--- src/rtl/fxp_pkg.sv ---
// Shared types and defaults for the sequential fixed-point multiplier.
// Holds the FSM state encoding and the default operand format.
package fxp_pkg;

    localparam int DEF_INT_W  = 8;
    localparam int DEF_FRAC_W = 8;

    typedef enum logic [1:0] {
        IDLE = 2'd0,
        MUL  = 2'd1,
        DONE = 2'd2
    } state_t;

endpackage

--- src/rtl/fxp_shift_add_dp.sv ---
// Shift-add datapath: one multiplier bit per step, W steps per product.
// Exposes the next accumulator value so the product can be taken on the last step.
module fxp_shift_add_dp #(
    parameter int W = 16
) (
    input  logic           clk,
    input  logic           rst,
    input  logic           start,
    input  logic           step,
    input  logic [W-1:0]   mcand_in,
    input  logic [W-1:0]   mplr_in,
    output logic [2*W-1:0] acc_nxt,
    output logic           last
);

    localparam int CW = $clog2(W) + 1;

    logic [W-1:0]   mcand;
    logic [W-1:0]   mplr;
    logic [2*W-1:0] acc;
    logic [CW-1:0]  cnt;
    logic [W:0]     sum;

    // Carry out of the upper-half add lands in the top bit after the shift.
    always_comb begin
        sum     = {1'b0, acc[2*W-1:W]} + (mplr[0] ? {1'b0, mcand} : '0);
        acc_nxt = {sum, acc[W-1:1]};
        last    = (cnt == CW'(W - 1));
    end

    always_ff @(posedge clk) begin
        if (rst) begin
            mcand <= '0;
            mplr  <= '0;
            acc   <= '0;
            cnt   <= '0;
        end else if (start) begin
            mcand <= mcand_in;
            mplr  <= mplr_in;
            acc   <= '0;
            cnt   <= '0;
        end else if (step) begin
            acc   <= acc_nxt;
            mplr  <= mplr >> 1;
            cnt   <= cnt + CW'(1);
        end
    end

endmodule

--- src/rtl/fxp_mul_seq.sv ---
// Sequential INT_W.FRAC_W fixed-point multiplier with result handshake.
// Define FXP_MUL_SIGNED_EN for two's-complement operands and result.
module fxp_mul_seq
    import fxp_pkg::*;
#(
    parameter int INT_W  = DEF_INT_W,
    parameter int FRAC_W = DEF_FRAC_W
) (
    input  logic                clk,
    input  logic                rst,
    input  logic [INT_W-1:0]    a_int,
    input  logic [FRAC_W-1:0]   a_dec,
    input  logic [INT_W-1:0]    b_int,
    input  logic [FRAC_W-1:0]   b_dec,
    input  logic                in_rdy,
    output logic                busy,
    output logic [2*INT_W-1:0]  res_int,
    output logic [2*FRAC_W-1:0] res_dec,
    output logic                res_rdy,
    input  logic                res_ack
);

    localparam int W = INT_W + FRAC_W;

    state_t         state;
    logic [W-1:0]   a_raw;
    logic [W-1:0]   b_raw;
    logic [W-1:0]   a_op;
    logic [W-1:0]   b_op;
    logic [2*W-1:0] acc_nxt;
    logic [2*W-1:0] prod;
    logic           dp_last;
    logic           start;
    logic           step;

    assign a_raw = {a_int, a_dec};
    assign b_raw = {b_int, b_dec};
    assign start = (state == IDLE) && in_rdy;
    assign step  = (state == MUL);

`ifdef FXP_MUL_SIGNED_EN
    logic neg_q;

    // Magnitudes go through the unsigned core; sign is reapplied at the end.
    always_comb begin
        a_op = a_raw[W-1] ? -a_raw : a_raw;
        b_op = b_raw[W-1] ? -b_raw : b_raw;
        prod = neg_q ? -acc_nxt : acc_nxt;
    end

    always_ff @(posedge clk) begin
        if (rst) begin
            neg_q <= 1'b0;
        end else if (start) begin
            neg_q <= a_raw[W-1] ^ b_raw[W-1];
        end
    end
`else
    assign a_op = a_raw;
    assign b_op = b_raw;
    assign prod = acc_nxt;
`endif

    fxp_shift_add_dp #(
        .W(W)
    ) u_dp (
        .clk      (clk),
        .rst      (rst),
        .start    (start),
        .step     (step),
        .mcand_in (a_op),
        .mplr_in  (b_op),
        .acc_nxt  (acc_nxt),
        .last     (dp_last)
    );

    always_ff @(posedge clk) begin
        if (rst) begin
            state   <= IDLE;
            busy    <= 1'b0;
            res_rdy <= 1'b0;
            res_int <= '0;
            res_dec <= '0;
        end else begin
            unique case (state)
                IDLE: begin
                    if (in_rdy) begin
                        state <= MUL;
                        busy  <= 1'b1;
                    end
                end
                MUL: begin
                    if (dp_last) begin
                        res_int <= prod[2*W-1:2*FRAC_W];
                        res_dec <= prod[2*FRAC_W-1:0];
                        res_rdy <= 1'b1;
                        state   <= DONE;
                    end
                end
                DONE: begin
                    if (res_ack) begin
                        res_rdy <= 1'b0;
                        busy    <= 1'b0;
                        state   <= IDLE;
                    end
                end
                default: begin
                    state <= IDLE;
                end
            endcase
        end
    end

endmodule

--- config.mk ---
export PLATFORM = ihp-sg13g2
export DESIGN_NAME = fxp_mul_seq
export DESIGN_NICKNAME = d
export VERILOG_FILES = /design/src/rtl/fxp_pkg.sv /design/src/rtl/fxp_shift_add_dp.sv /design/src/rtl/fxp_mul_seq.sv
export SDC_FILE = /design/constraint.sdc
export NUM_CORES = 1
export LEC_CHECK = 0
export BUFFER_PORTS_ARGS = -buffer_cell sg13g2_buf_2
export CAP_MARGIN = 25
export CORE_UTILIZATION = 50
export CTS_CLUSTER_SIZE = 7
export DETAILED_ROUTE_END_ITERATION = 8
export GPL_TIMING_DRIVEN = 1
export PLACE_DENSITY = 0.74
export SLEW_MARGIN = 20
export SYNTH_ARGS = -nofsm -noshare
export SYNTH_HDL_FRONTEND = slang
export SYNTH_SLANG_ARGS = --single-unit
--- constraint.sdc ---
create_clock -name clk -period 1.7 [get_ports clk]
set_clock_uncertainty 0.2 [all_clocks]
set_input_delay 0.17 -clock clk [delete_from_list [all_inputs] [get_ports clk]]
set_output_delay 0.17 -clock clk [all_outputs]
set_load 0.005 [all_outputs]
---- After elaboration in Yosys (flattened, before gate mapping) ----
Index checks and enable logic that the tools add are counted.
word-level totals
  bits in registers ....................... 105
  input bits .............................. 36
  output and inout port bits .............. 34
  logic and storage cells ................. 39
operators by class
  add/sub/neg operators ................... 2
  equality and inequality tests ........... 6
  mux-type cells .......................... 12
  reduce and logical (&&, ||, !) cells .... 10
operators with widths
  operator                                             count
  2-to-1 mux 16 bit                                    3
  adder 16 x 17 -> 17 bit                              1
  AND reduction 3 bit                                  3
  2-to-1 mux 2 bit                                     3
  != test 2 bit, second input constant                 3
  case mux 2 bit (3 select lines)                      1
  nonzero test 2 bit                                   3
  adder 5 x 1 -> 5 bit, second input constant          1
  equality test 5 x 4 -> 1 bit, second input constant  1
  case mux 1 bit (2 select lines)                      2
  2-to-1 mux 1 bit                                     3
  equality test 2 x 1 -> 1 bit, second input constant  1
  equality test 2 bit, second input constant           1
  logical NOT 2 bit                                    1
  AND reduction 2 bit                                  1
  OR reduction 2 bit                                   1
  logical AND 1 bit                                    1

---- Longest topological paths before layout ----
Gate-level depths: netlist of the first run.
  depth in word-level cells ............... 3
  gate-level depth with buffers ........... 13
  gate-level depth less buffers ........... 10

---- Hierarchy ----
From an unflattened synthesis of the first run, not the netlist that was laid out.
unflattened totals
  cell total of the unflattened synthesis .. 686
  area, all modules ....................... 10,793.5 um2
modules (own cells, without submodules)
  module            instances  cells each  area each (um2)  seq. area each (um2)
  fxp_shift_add_dp  1          560         7,769.0          3,331.2
  fxp_mul_seq       1          126         3,024.6          1,763.6

---- Least setup slack after synthesis of the first run ----
Ideal clock, no wire load.
  kind .................................... reg-to-reg
  from .................................... register u_dp.acc[20]
  to ...................................... register res_int[14]
  setup time .............................. 0.135 ns
  data arrival time ....................... 1.533 ns
  data required time ...................... 1.365 ns
  setup slack ............................. -0.167 ns
  stages on the path, launching flop included .. 13
  buffers on the path ..................... 2
  period minus slack after synthesis ...... 1.867 ns
  path through ............................ dfrbpq_1 -> buf_8 -> a21o_1 -> a221oi_1 -> o21ai_1 -> a21o_2 -> a22oi_1 -> a21oi_2 -> a21o_2 -> buf_8 -> nand2_2 -> mux2_1 -> nor4_2
on the way
  cells in the longest elaborated chain, start to end .. 1
RTL lines
  what                     RTL line                source
  from (decl)              fxp_shift_add_dp.sv:20  logic [2*W-1:0] acc;
  from (signal assigned)   fxp_shift_add_dp.sv:43  acc <= acc_nxt;
  adder 16 x 17 -> 17 bit  fxp_shift_add_dp.sv:26  sum = {1'b0, acc[2*W-1:W]} + (mplr[0] ? {1'b0, mcand} : '0);
  to (signal assigned)     fxp_mul_seq.sv:94       res_int <= prod[2*W-1:2*FRAC_W];
  to (decl)                fxp_mul_seq.sv:17       output logic [2*INT_W-1:0] res_int,
No other way between the ends.
A chain may end at the register's enable or synchronous reset.

---- Worst setup path after layout of the first run ----
  from .................................... register u_dp.mcand[8]
  to ...................................... register res_int[11]
on the way
  cells in the longest elaborated chain, start to end .. 2
RTL lines
  what                     RTL line                source
  from (decl)              fxp_shift_add_dp.sv:18  logic [W-1:0] mcand;
  from (signal assigned)   fxp_shift_add_dp.sv:38  mcand <= mcand_in;
  2-to-1 mux 16 bit        fxp_shift_add_dp.sv:26
  adder 16 x 17 -> 17 bit  fxp_shift_add_dp.sv:26
No other way between the ends.

==> impl_metrics.toml, run 1 <==
[yosys]
synth_common_cells = "nand2_1 (148), dfrbpq_1 (104), a21oi_1 (97)"
yosys_warnings = 1
yosysMostFrequentCell = "nand2_1"
synth_cell_types = 37
netlist_area_um2 = 10880
ys_seq_elements = 104
synth_top_area_cell = "dfrbpq_1"
synth_top_area_frac = 0.4682
synthCells = 717
synthFlopType = "dfrbpq_1"
seq_area_frac_synth = 0.4682
syn_area_per_cell_um2 = 15.18
synth.area.top_cells = "dfrbpq_1 (47%), nand2_1 (9.9%), a21oi_1 (8.1%), nor2_1 (4.6%), xnor2_1 (3.1%)"

[sta]
fanout_violations = 1
finalCriticalPeriod_ns = 2.018
hold_slack_ns = 0.08542
slew_headroom = 0.8573
finalWorstSetupSlack_ns = -0.3178
rsz0062_at_grt = "true"
finalMaxSlewViolations = 0
setup_viol = 22
hold_viol_final = 0
fmax_mhz = 495.6
post-route-period-util = 1.187
worstMarginPinSlew_ns = 0.3578

[drt]
via_per_inst = 5.652
route.detailed.drc = 0
routed_wl_mm = 24.10
drtIter0Drc = 393
wl_per_cell_um = 22.34
ant_nets = 0
via_count = 6098
drt_first_pass_iters = 4

[floorplan]
num_rows = 38
fp.dieH_um = 182.5
core_area_um2 = 21100
io_pins = 70
start_util = 0.5158
chipWidth_um = 182.5
fp.dieArea_um2 = 33320
taps = 0

[outcome]
outcome = "finished with violations"
violations = "fanout limit, setup timing"

[clocking]
cts-buffers-inserted = 17
cts_root_buf = "buf_8"
clock_path_buffers = 2
cts_num_sinks = 104
clkTransAtPathRegs_ns = 0.03
cts_tree = "built"
clk_latency_ns = 0.30
h-tree-depth = 4

[pwr]
vdd_ir_drop_max_uv = 15810
powerDensity_nw_per_um2 = 413.0
leakagePower_nw = 497.7
power_mw = 6.060

[job]
maxCapViolCount = 0

[place]
globalplace.congestion = 0.5129
dp_cells = 978
hpwl_mm = 17.17
port_buffers = 69

[setup_path]
r2r-end = "res_int[11]"
crit_chain = "buf_1 -> o21ai_1 -> and3_1 -> a221oi_1 -> buf_2 -> o21ai_1 -> nand3b_1 -> buf_1 -> a21oi_2 -> a22oi_1 -> xnor2_1 -> o21ai_1 -> and2_1"
crit_fanout = 5
cp_data_required_time_ns = 1.68
cp.arrival_ns = 2.00
end_kind = "flip-flop"
rr_worst_depth = 13
slowest_delay_ns = 0.21
r2r_setup_slack_ns = -0.32
worstSetupStartpointType = "flip-flop"
path_common_cell = "o21ai_1"
path_class = "reg -> reg"
crit_slowest_cell = "dfrbpq_2"
crit_path_start = "u_dp.mcand[8]"
reg2reg_from = "u_dp.mcand[8]"

[global_route]
grt_pass1_vias = 6208
antenna_found_initial = 0
track_usage = 0.09807
grt_max_degree = 17
gr-total-overflow = 0
grt_pass1_wl_mm = 38.66

[hold_path]
whs_path_depth = 1
hold-path-endpoint = "state[0]"
hold_class = "reg -> reg"
min-delay-start = "state[1]"

[layout]
num-fill-cells = 1000
drive_gt1_frac = 0.1715
final_cells = 1079
diodes = 0
area_growth_pct = 34.85
nNetsFinal = 1104
[cell type report]
class                      instances  area [um^2]  area share
sequential                       104         5115      0.3485
multi-input combinational        530         5098      0.3474
timing repair buffer             293         2778      0.1893
clock buffer                      22        785.6     0.05354
tie                              104        754.8     0.05143
inverter                          18        99.79    0.006800
clock inverter                     8        43.55    0.002967
[per-stage QoR]
step | setup TNS (ns) | utilization | instance area [um^2] | setup slack (ns)
after detailed placement | -4.135 | 0.6000 | 12660 | -0.3204
after global routing | -6.794 | 0.6956 | 14670 | -0.4190
after CTS | -2.993 | 0.6866 | 14490 | -0.2244
final | -4.563 | 0.6956 | 14670 | -0.3178
after global placement | -2.621 | 0.6000 | 12660 | -0.2119
after floorplan | -0.7534 | - | 11640 | -0.1525
[power breakdown]
group | total [mW] | internal [mW] | switching (mW)
clock | 2.20 | 1.46 | 0.741
sequential | 3.43 | 3.39 | 0.0333
combinational | 0.437 | 0.192 | 0.245
total | 6.06 | 5.04 | 1.02
[layout by cell type, fill, tap and decap left out, drive strengths merged, types with 12 or more instances in the layout]
cell           n
buf          280
nand2        151
tiehi        104
dfrbpq       104
a21oi        101
nor2          69
o21ai         36
dlygate4sd3   35
nor3          27
inv           26
a22oi         23
xnor2         23
nand3         12
a221oi        12
[repair_timing]
| action | 4_1_cts | 5_1_grt |
|---|---|---|
| hold buffers | 35 | 0 |
| resized for setup | 44 | 24 |
| cloned | 0 | 0 |
| setup buffers | 25 | 14 |
| setup endpoints to repair | 20 | 22 |
| pin swaps | 47 | 42 |
| endpoints found under the hold margin | 39 | 0 |
[routing by layer]
metal   GRT usage  vias to the layer above  wire, um
Metal5          0                        -         0
Metal4   0.008082                        0      1736
Metal2     0.2655                     2710     13250
Metal1          -                     3127         -
Metal3     0.1348                      261      9114
[registers in the layout, summed over array words and instances, names as in the netlist]
| name | cells |
|---|---|
| state | 2 |
| res_dec | 16 |
| u_dp.cnt | 5 |
| res_rdy | 1 |
| u_dp.acc | 31 |
| u_dp.mcand | 16 |
| res_int | 16 |
| u_dp.mplr | 16 |
| busy | 1 |
[logic make-up (layout without fill, tap and decap cells)]
| logic type | count (synthesis) | after routing | synth area share |
|---|---|---|---|
| AND/OR/NAND/NOR | 312 | 312 | 0.2344 |
| AO/OA/AOI/OAI | 182 | 182 | 0.1672 |
| flip-flops | 104 | 104 | 0.4682 |
| buffers and inverters | 82 | 341 | 0.08020 |
| XOR/XNOR | 32 | 32 | 0.04268 |
| multiplexers | 4 | 4 | 0.006669 |
| other | 1 | 104 | 0.0006669 |
[worst max-delay path by stage]
stage,endpoint,slack (ns),depth (start not counted)
final,res_int[11],-0.32,13
after global routing,res_int[11],-0.42,13
after CTS,u_dp.acc[29],-0.22,11
after detailed placement,u_dp.acc[29],-0.32,11
after global placement,res_int[11],-0.21,12
after floorplan,res_int[14],-0.15,12
[worst max-delay path, delay by kind of cell, from the launching register on]
kind / cells / cell delay [ns]
AND/OR/NAND/NOR: 3 / 0.43
AO/OA/AOI/OAI: 6 / 0.57
XOR/XNOR: 1 / 0.16
flip-flops: 1 / 0.21
buffers and inverters: 3 / 0.33
No activity file was read; power rests on OpenSTA's default activity.
==> run 2: changes to the inputs <==
- ABC_AREA: not set -> 1
- PLACE_DENSITY: 0.74 -> 0.75
- SLEW_MARGIN: 20 -> not set
- SYNTH_HIERARCHICAL: not set -> 1
==> run 2 against run 1 <==
The flow still finishes with violations (fanout limit, setup timing). Wire length is 21% lower. Fmax shrank 8.4%. Clock-buffer cell count is 5 lower. Sequential share of layout area up 3.4 points. Highest routed layer unchanged.
==> impl_metrics.toml, run 2 <==
[yosys]
synth_top_area_frac = 0.5133
synthCells = 675
synth_cell_types = 27
netlist_area_um2 = 9925
synth_top_area_cell = "dfrbpq_1"
ys_seq_elements = 104
syn_area_per_cell_um2 = 14.70
yosys_warnings = 4
yosysMostFrequentCell = "inv_1"
seq_area_frac_synth = 0.5133
synth_common_cells = "inv_1 (110), dfrbpq_1 (104), o21ai_1 (73)"
synthFlopType = "dfrbpq_1"
synth.area.top_cells = "dfrbpq_1 (51%), o21ai_1 (6.7%), inv_1 (6.0%), nand2_1 (5.2%), a21oi_1 (5.1%)"

[clocking]
clk_latency_ns = 0.31
cts_num_sinks = 104
h-tree-depth = 4
cts-buffers-inserted = 17
clkTransAtPathRegs_ns = 0.03
cts_root_buf = "buf_8"
cts_tree = "built"
clock_path_buffers = 2

[global_route]
gr-total-overflow = 0
antenna_found_initial = 0
grt_max_degree = 17
track_usage = 0.08767
grt_pass1_vias = 5310
grt_pass1_wl_mm = 32.02

[layout]
area_growth_pct = 34.41
utilization = 0.6994
largest_register_ffs = 31
drive_gt1_frac = 0.1913
regMostFlops = "u_dp/acc"
final_cells = 993
diodes = 0
nNetsFinal = 1023
layout_commonest_cell = "buf_1"
design_area_um2 = 13340
final_cell_mix = "buf_1 (115), inv_1 (111), tiehi (104)"

[pwr]
leakagePower_nw = 448.9
power_mw = 6.101
combPwrFrac = 0.078
internal_power_mw = 5.075
p_seq_frac = 0.573
p_switching_mw = 1.026
pwr-share-clk = 0.349
powerDensity_nw_per_um2 = 457.4
vdd_ir_drop_max_uv = 7517
swShare = 0.1682

[setup_path]
crit_fanout = 7
cp_data_required_time_ns = 1.69
worstSetupStartpointType = "flip-flop"
cp.arrival_ns = 2.20
end_kind = "flip-flop"
path_class = "reg -> reg"

[sta]
worstMarginPinSlew_ns = 0.3972
slew_headroom = 0.8416
fanout_violations = 1
finalWorstSetupSlack_ns = -0.5032
hold_viol_final = 0
hold_slack_ns = 0.09968
finalCriticalPeriod_ns = 2.203
timing.setup.tns_ns = -6.065
rsz0062_at_grt = "true"
setup_viol = 18
finalMaxSlewViolations = 0
post-route-period-util = 1.296
fmax_mhz = 453.9

[drt]
wl_per_cell_um = 19.06
ant_nets = 0
via_per_inst = 5.114
drtIter0Drc = 283
via_count = 5078
drt_first_pass_iters = 4
routed_wl_mm = 18.92
route.detailed.drc = 0

[hold_path]
hold_class = "reg -> reg"

[place]
port_buffers = 69
hpwl_mm = 13.09
globalplace.congestion = 0.5281
place_worst_setup_slack_ns = -0.3366
postPlaceCellArea_um2 = 11600
dp_cells = 902

[outcome]
violations = "fanout limit, setup timing"
outcome = "finished with violations"

[floorplan]
start_util = 0.5204
io_pins = 70
chipWidth_um = 175.9
core_area_um2 = 19070
num_rows = 36
fp.dieH_um = 175.9
taps = 0
fp.dieArea_um2 = 30940

[job]
maxCapViolCount = 0
[run 2: changes by cell type in the layout (fill, tap and decap cells not counted), moves of 10 or more]
cell,delta
inv_1,+86
a21oi_1,-38
buf_1,-42
a22oi_1,-23
xnor2_1,-20
nor2_1,+10
nand2_2,+27
nor3_2,-10
nand3_1,+10
o21ai_1,+37
nor2_2,+11
buf_2,-13
nand2_1,-80
[run 2: metal layers]
layer	track usage	part of all wire	wire length [um]
Metal2	0.2288	0.54	10270
Metal3	0.1310	0.42	7967
Metal4	0.002046	0.036	683
Metal5	0	0	0
[run 2: worst max-delay path, cell delays in order (launching register included)]
cell and delay [ns]:
dfrbpq_2 0.22, nand3_1 0.11, o21ai_1 0.17, nand2_2 0.09, nand3_1 0.05, nand3_1 0.08, nand2_2 0.05, nand2_2 0.06
nand2_2 0.06, nand2_2 0.06, nand3_1 0.05, nand3_1 0.11, nand2_2 0.06, nand3_1 0.10, nand2_1 0.07, nand3_1 0.11
nand2_2 0.06, nand3_1 0.11, buf_2 0.11, nand2_2 0.04, inv_2 0.03, nor2_2 0.05, nor2_2 0.04
[run 2: timing repair]
item	CTS	global route
resized for setup	13	26
pin swaps	15	15
endpoints found under the setup margin	14	24
hold buffers	37	0
setup buffers	56	26
hold endpoints to repair	36	0
cloned	0	0
[run 2: path summary, 6_finish.rpt]
| kind | from | slack [ns] | cells past startpoint | endpoint |
|---|---|---|---|---|
| worst min register to register | u_dp/mplr[9] | 0.1 | 2 | u_dp/mplr[8] |
| worst min-delay path | u_dp/mplr[9] | 0.1 | 2 | u_dp/mplr[8] |
| worst max-delay path | u_dp/mplr[0] | -0.50 | 22 | res_int[13] |
| worst max register to register | u_dp/mplr[0] | -0.50 | 22 | res_int[13] |
[run 2: cells by family after synthesis]
kind of cell | synth area share
flip-flops | 0.5133
AO/OA/AOI/OAI | 0.1446
other | 0.001463
AND/OR/NAND/NOR | 0.2154
XOR/XNOR | 0.01170
buffers and inverters | 0.1135
[run 2: area by class of cell]
cell class	instances	area, um^2
inverters	111	618.7
flip-flops and latches	104	5098
clock buffers	17	749.3
repair buffers	240	2297
tie cells	104	754.8
fillers	910	5734
multi-input cells	409	3778
clock inverters	8	43.55
[run 2: power by group through the flow]
stage | Clock, mW | Sequential, mW | Combinational, mW
2_1_floorplan | 0 | 3.51 | 0.261
3_3_place_gp | 0 | 3.52 | 0.372
3_5_place_dp | 0 | 3.52 | 0.385
4_1_cts | 2.17 | 3.49 | 0.449
5_1_grt | 2.28 | 3.50 | 0.531
6_report | 2.13 | 3.49 | 0.475
==> run 3: changes to the inputs <==
- SKIP_CTS_REPAIR_TIMING: not set -> 1
==> run 3 against run 2 <==
The run still ends with fanout limit, setup timing unresolved. Global-route usage decreased by 1.1 points. Hold slack improved by 0.00088 ns. Fmax increased by 0.37%. Sequential share of layout area increased by 0.65 points. Sequential power about the same. Critical path depth decreased by 2. Register-to-register slack about the same. Setup slack improved by 0.0081 ns. Clock power about the same.
==> impl_metrics.toml, run 3 (synthesis results as in run 2) <==
[floorplan]
core_area_um2 = 19070
fp.dieArea_um2 = 30940
io_pins = 70
fp.dieH_um = 175.9
start_util = 0.5204
num_rows = 36
taps = 0
chipWidth_um = 175.9

[layout]
drive_gt1_frac = 0.1823
nNetsFinal = 1001
diodes = 0
final_cell_mix = "inv_1 (112), tiehi (104), dfrbpq_1 (102)"
layout_commonest_cell = "inv_1"
design_area_um2 = 13120
area_growth_pct = 32.18
largest_register_ffs = 31
regMostFlops = "u_dp/acc"

[global_route]
antenna_found_initial = 0
grt_pass1_vias = 4889
grt_pass1_wl_mm = 27.89
grt_max_degree = 17
track_usage = 0.07637
gr-total-overflow = 0

[clocking]
cts_tree = "built"
clk_latency_ns = 0.30
clkTransAtPathRegs_ns = 0.03
h-tree-depth = 4
clock_path_buffers = 2
cts_root_buf = "buf_8"
cts-buffers-inserted = 17
cts_num_sinks = 104

[sta]
finalCriticalPeriod_ns = 2.195
post-route-period-util = 1.291
fmax_mhz = 455.6
slew_headroom = 0.8492
worstMarginPinSlew_ns = 0.3782
finalMaxSlewViolations = 0
fanout_violations = 1
setup_viol = 15
finalWorstSetupSlack_ns = -0.4951
hold_slack_ns = 0.1006
timing.setup.tns_ns = -4.377
hold_viol_final = 0
rsz0062_at_grt = "true"

[setup_path]
path_delay_family = "simple AND/OR/NAND/NOR gates"
cp.arrival_ns = 2.18
crit_slowest_cell = "dfrbpq_2"
rr_worst_depth = 20
crit_buf_inv = 1
path_class = "reg -> reg"
reg2reg_from = "u_dp/mplr[0]"
cp_data_required_time_ns = 1.68
r2r-end = "u_dp/acc[30]"
crit_chain = "nand3_1 -> o21ai_1 -> nand2_2 -> nand3_1 -> nand3_1 -> nand2_2 -> nand2_2 -> nand3_1 -> nand3_1 -> nand2_1 -> nand3_1 -> nand2_1 -> nand3_1 -> nand2_1 -> nand3_1 -> nand2_2 -> nand3_1 -> nand2_2 -> buf_1 -> a21oi_2"
path_common_cell = "nand3_1"
crit_fanout = 7
end_kind = "flip-flop"
r2r_setup_slack_ns = -0.50
worstSetupStartpointType = "flip-flop"
slowest_delay_ns = 0.21

[drt]
drtIter0Drc = 248
route.detailed.drc = 0
routed_wl_mm = 17.71
via_count = 4875
metal4_length_um = 586
wl_metal2_mm = 9.410
dr_wl_metal3_mm = 7.710
via_per_inst = 5.021
ant_nets = 0
wl_per_cell_um = 18.23
drt_first_pass_iters = 4

[hold_path]
hold-path-endpoint = "u_dp/mplr[1]"
hold_class = "reg -> reg"
min-delay-start = "u_dp/mplr[2]"
whs_path_depth = 2

[outcome]
outcome = "finished with violations"
violations = "fanout limit, setup timing"

[pwr]
power_mw = 6.079
vdd_ir_drop_max_uv = 13630
powerDensity_nw_per_um2 = 463.4
leakagePower_nw = 453.9

[place]
hpwl_mm = 13.09
port_buffers = 69
postPlaceCellArea_um2 = 11600
globalplace.congestion = 0.5281

[job]
maxCapViolCount = 0
-- run 3: cell count changes in the layout (fill, tap and decap cells not counted), sizes merged --
cell         previous run  this run
buf                   220       199
dlygate4sd3            37        36
-- run 3: where the power goes --
| group | total, mW | switching [mW] | internal, mW |
|---|---|---|---|
| logic | 0.460 | 0.268 | 0.192 |
| clock network | 2.13 | 0.702 | 1.42 |
| registers | 3.49 | 0.0386 | 3.46 |
-- run 3: final cells by class --
cell class              count  area, um^2
fillers                   950        5955
flip-flops and latches    104        5098
multi-input cells         409        3752
repair buffers            218        2103
tie cells                 104       754.8
clock buffers              17       749.3
inverters                 111       616.9
clock inverters             8       43.55
-- run 3: per-stage QoR --
| step | std cells | setup slack (ns) | utilization |
|---|---|---|---|
| global route | 971 | -0.6840 | 0.6878 |
| finish | 971 | -0.4951 | 0.6878 |
| floorplan | 777 | -0.2186 | - |
| detailed placement | 902 | -0.3366 | 0.6084 |
| CTS | 927 | -0.3519 | 0.6499 |
| global placement | 901 | -0.2485 | 0.6080 |
-- run 3: worst max-delay path by stage --
stage / from / to / cells after the start
2_1_floorplan: u_dp/mplr[0] / res_int[15] / 22
3_3_place_gp: u_dp/mplr[0] / res_int[14] / 22
3_5_place_dp: u_dp/mplr[0] / res_int[14] / 22
4_1_cts: u_dp/mplr[0] / res_int[15] / 22
5_1_grt: u_dp/mplr[0] / u_dp/acc[30] / 20
6_report: u_dp/mplr[0] / u_dp/acc[30] / 20
-- run 3: routing by layer --
| metal | global-route usage | share of wire |
|---|---|---|
| Metal2 | 0.1848 | 0.53 |
| Metal3 | 0.1261 | 0.44 |
| Metal5 | 0 | 0 |
| Metal4 | 0.0007306 | 0.033 |
-- run 3: worst reg2reg max path: stages (launching register included) --
cell and delay (ns):
dfrbpq_2 0.21, nand3_1 0.11, o21ai_1 0.16, nand2_2 0.08, nand3_1 0.06, nand3_1 0.09
nand2_2 0.06, nand2_2 0.06, nand3_1 0.05, nand3_1 0.08, nand2_1 0.06, nand3_1 0.10
nand2_1 0.07, nand3_1 0.12, nand2_1 0.08, nand3_1 0.13, nand2_2 0.06, nand3_1 0.11
nand2_2 0.07, buf_1 0.08, a21oi_2 0.05
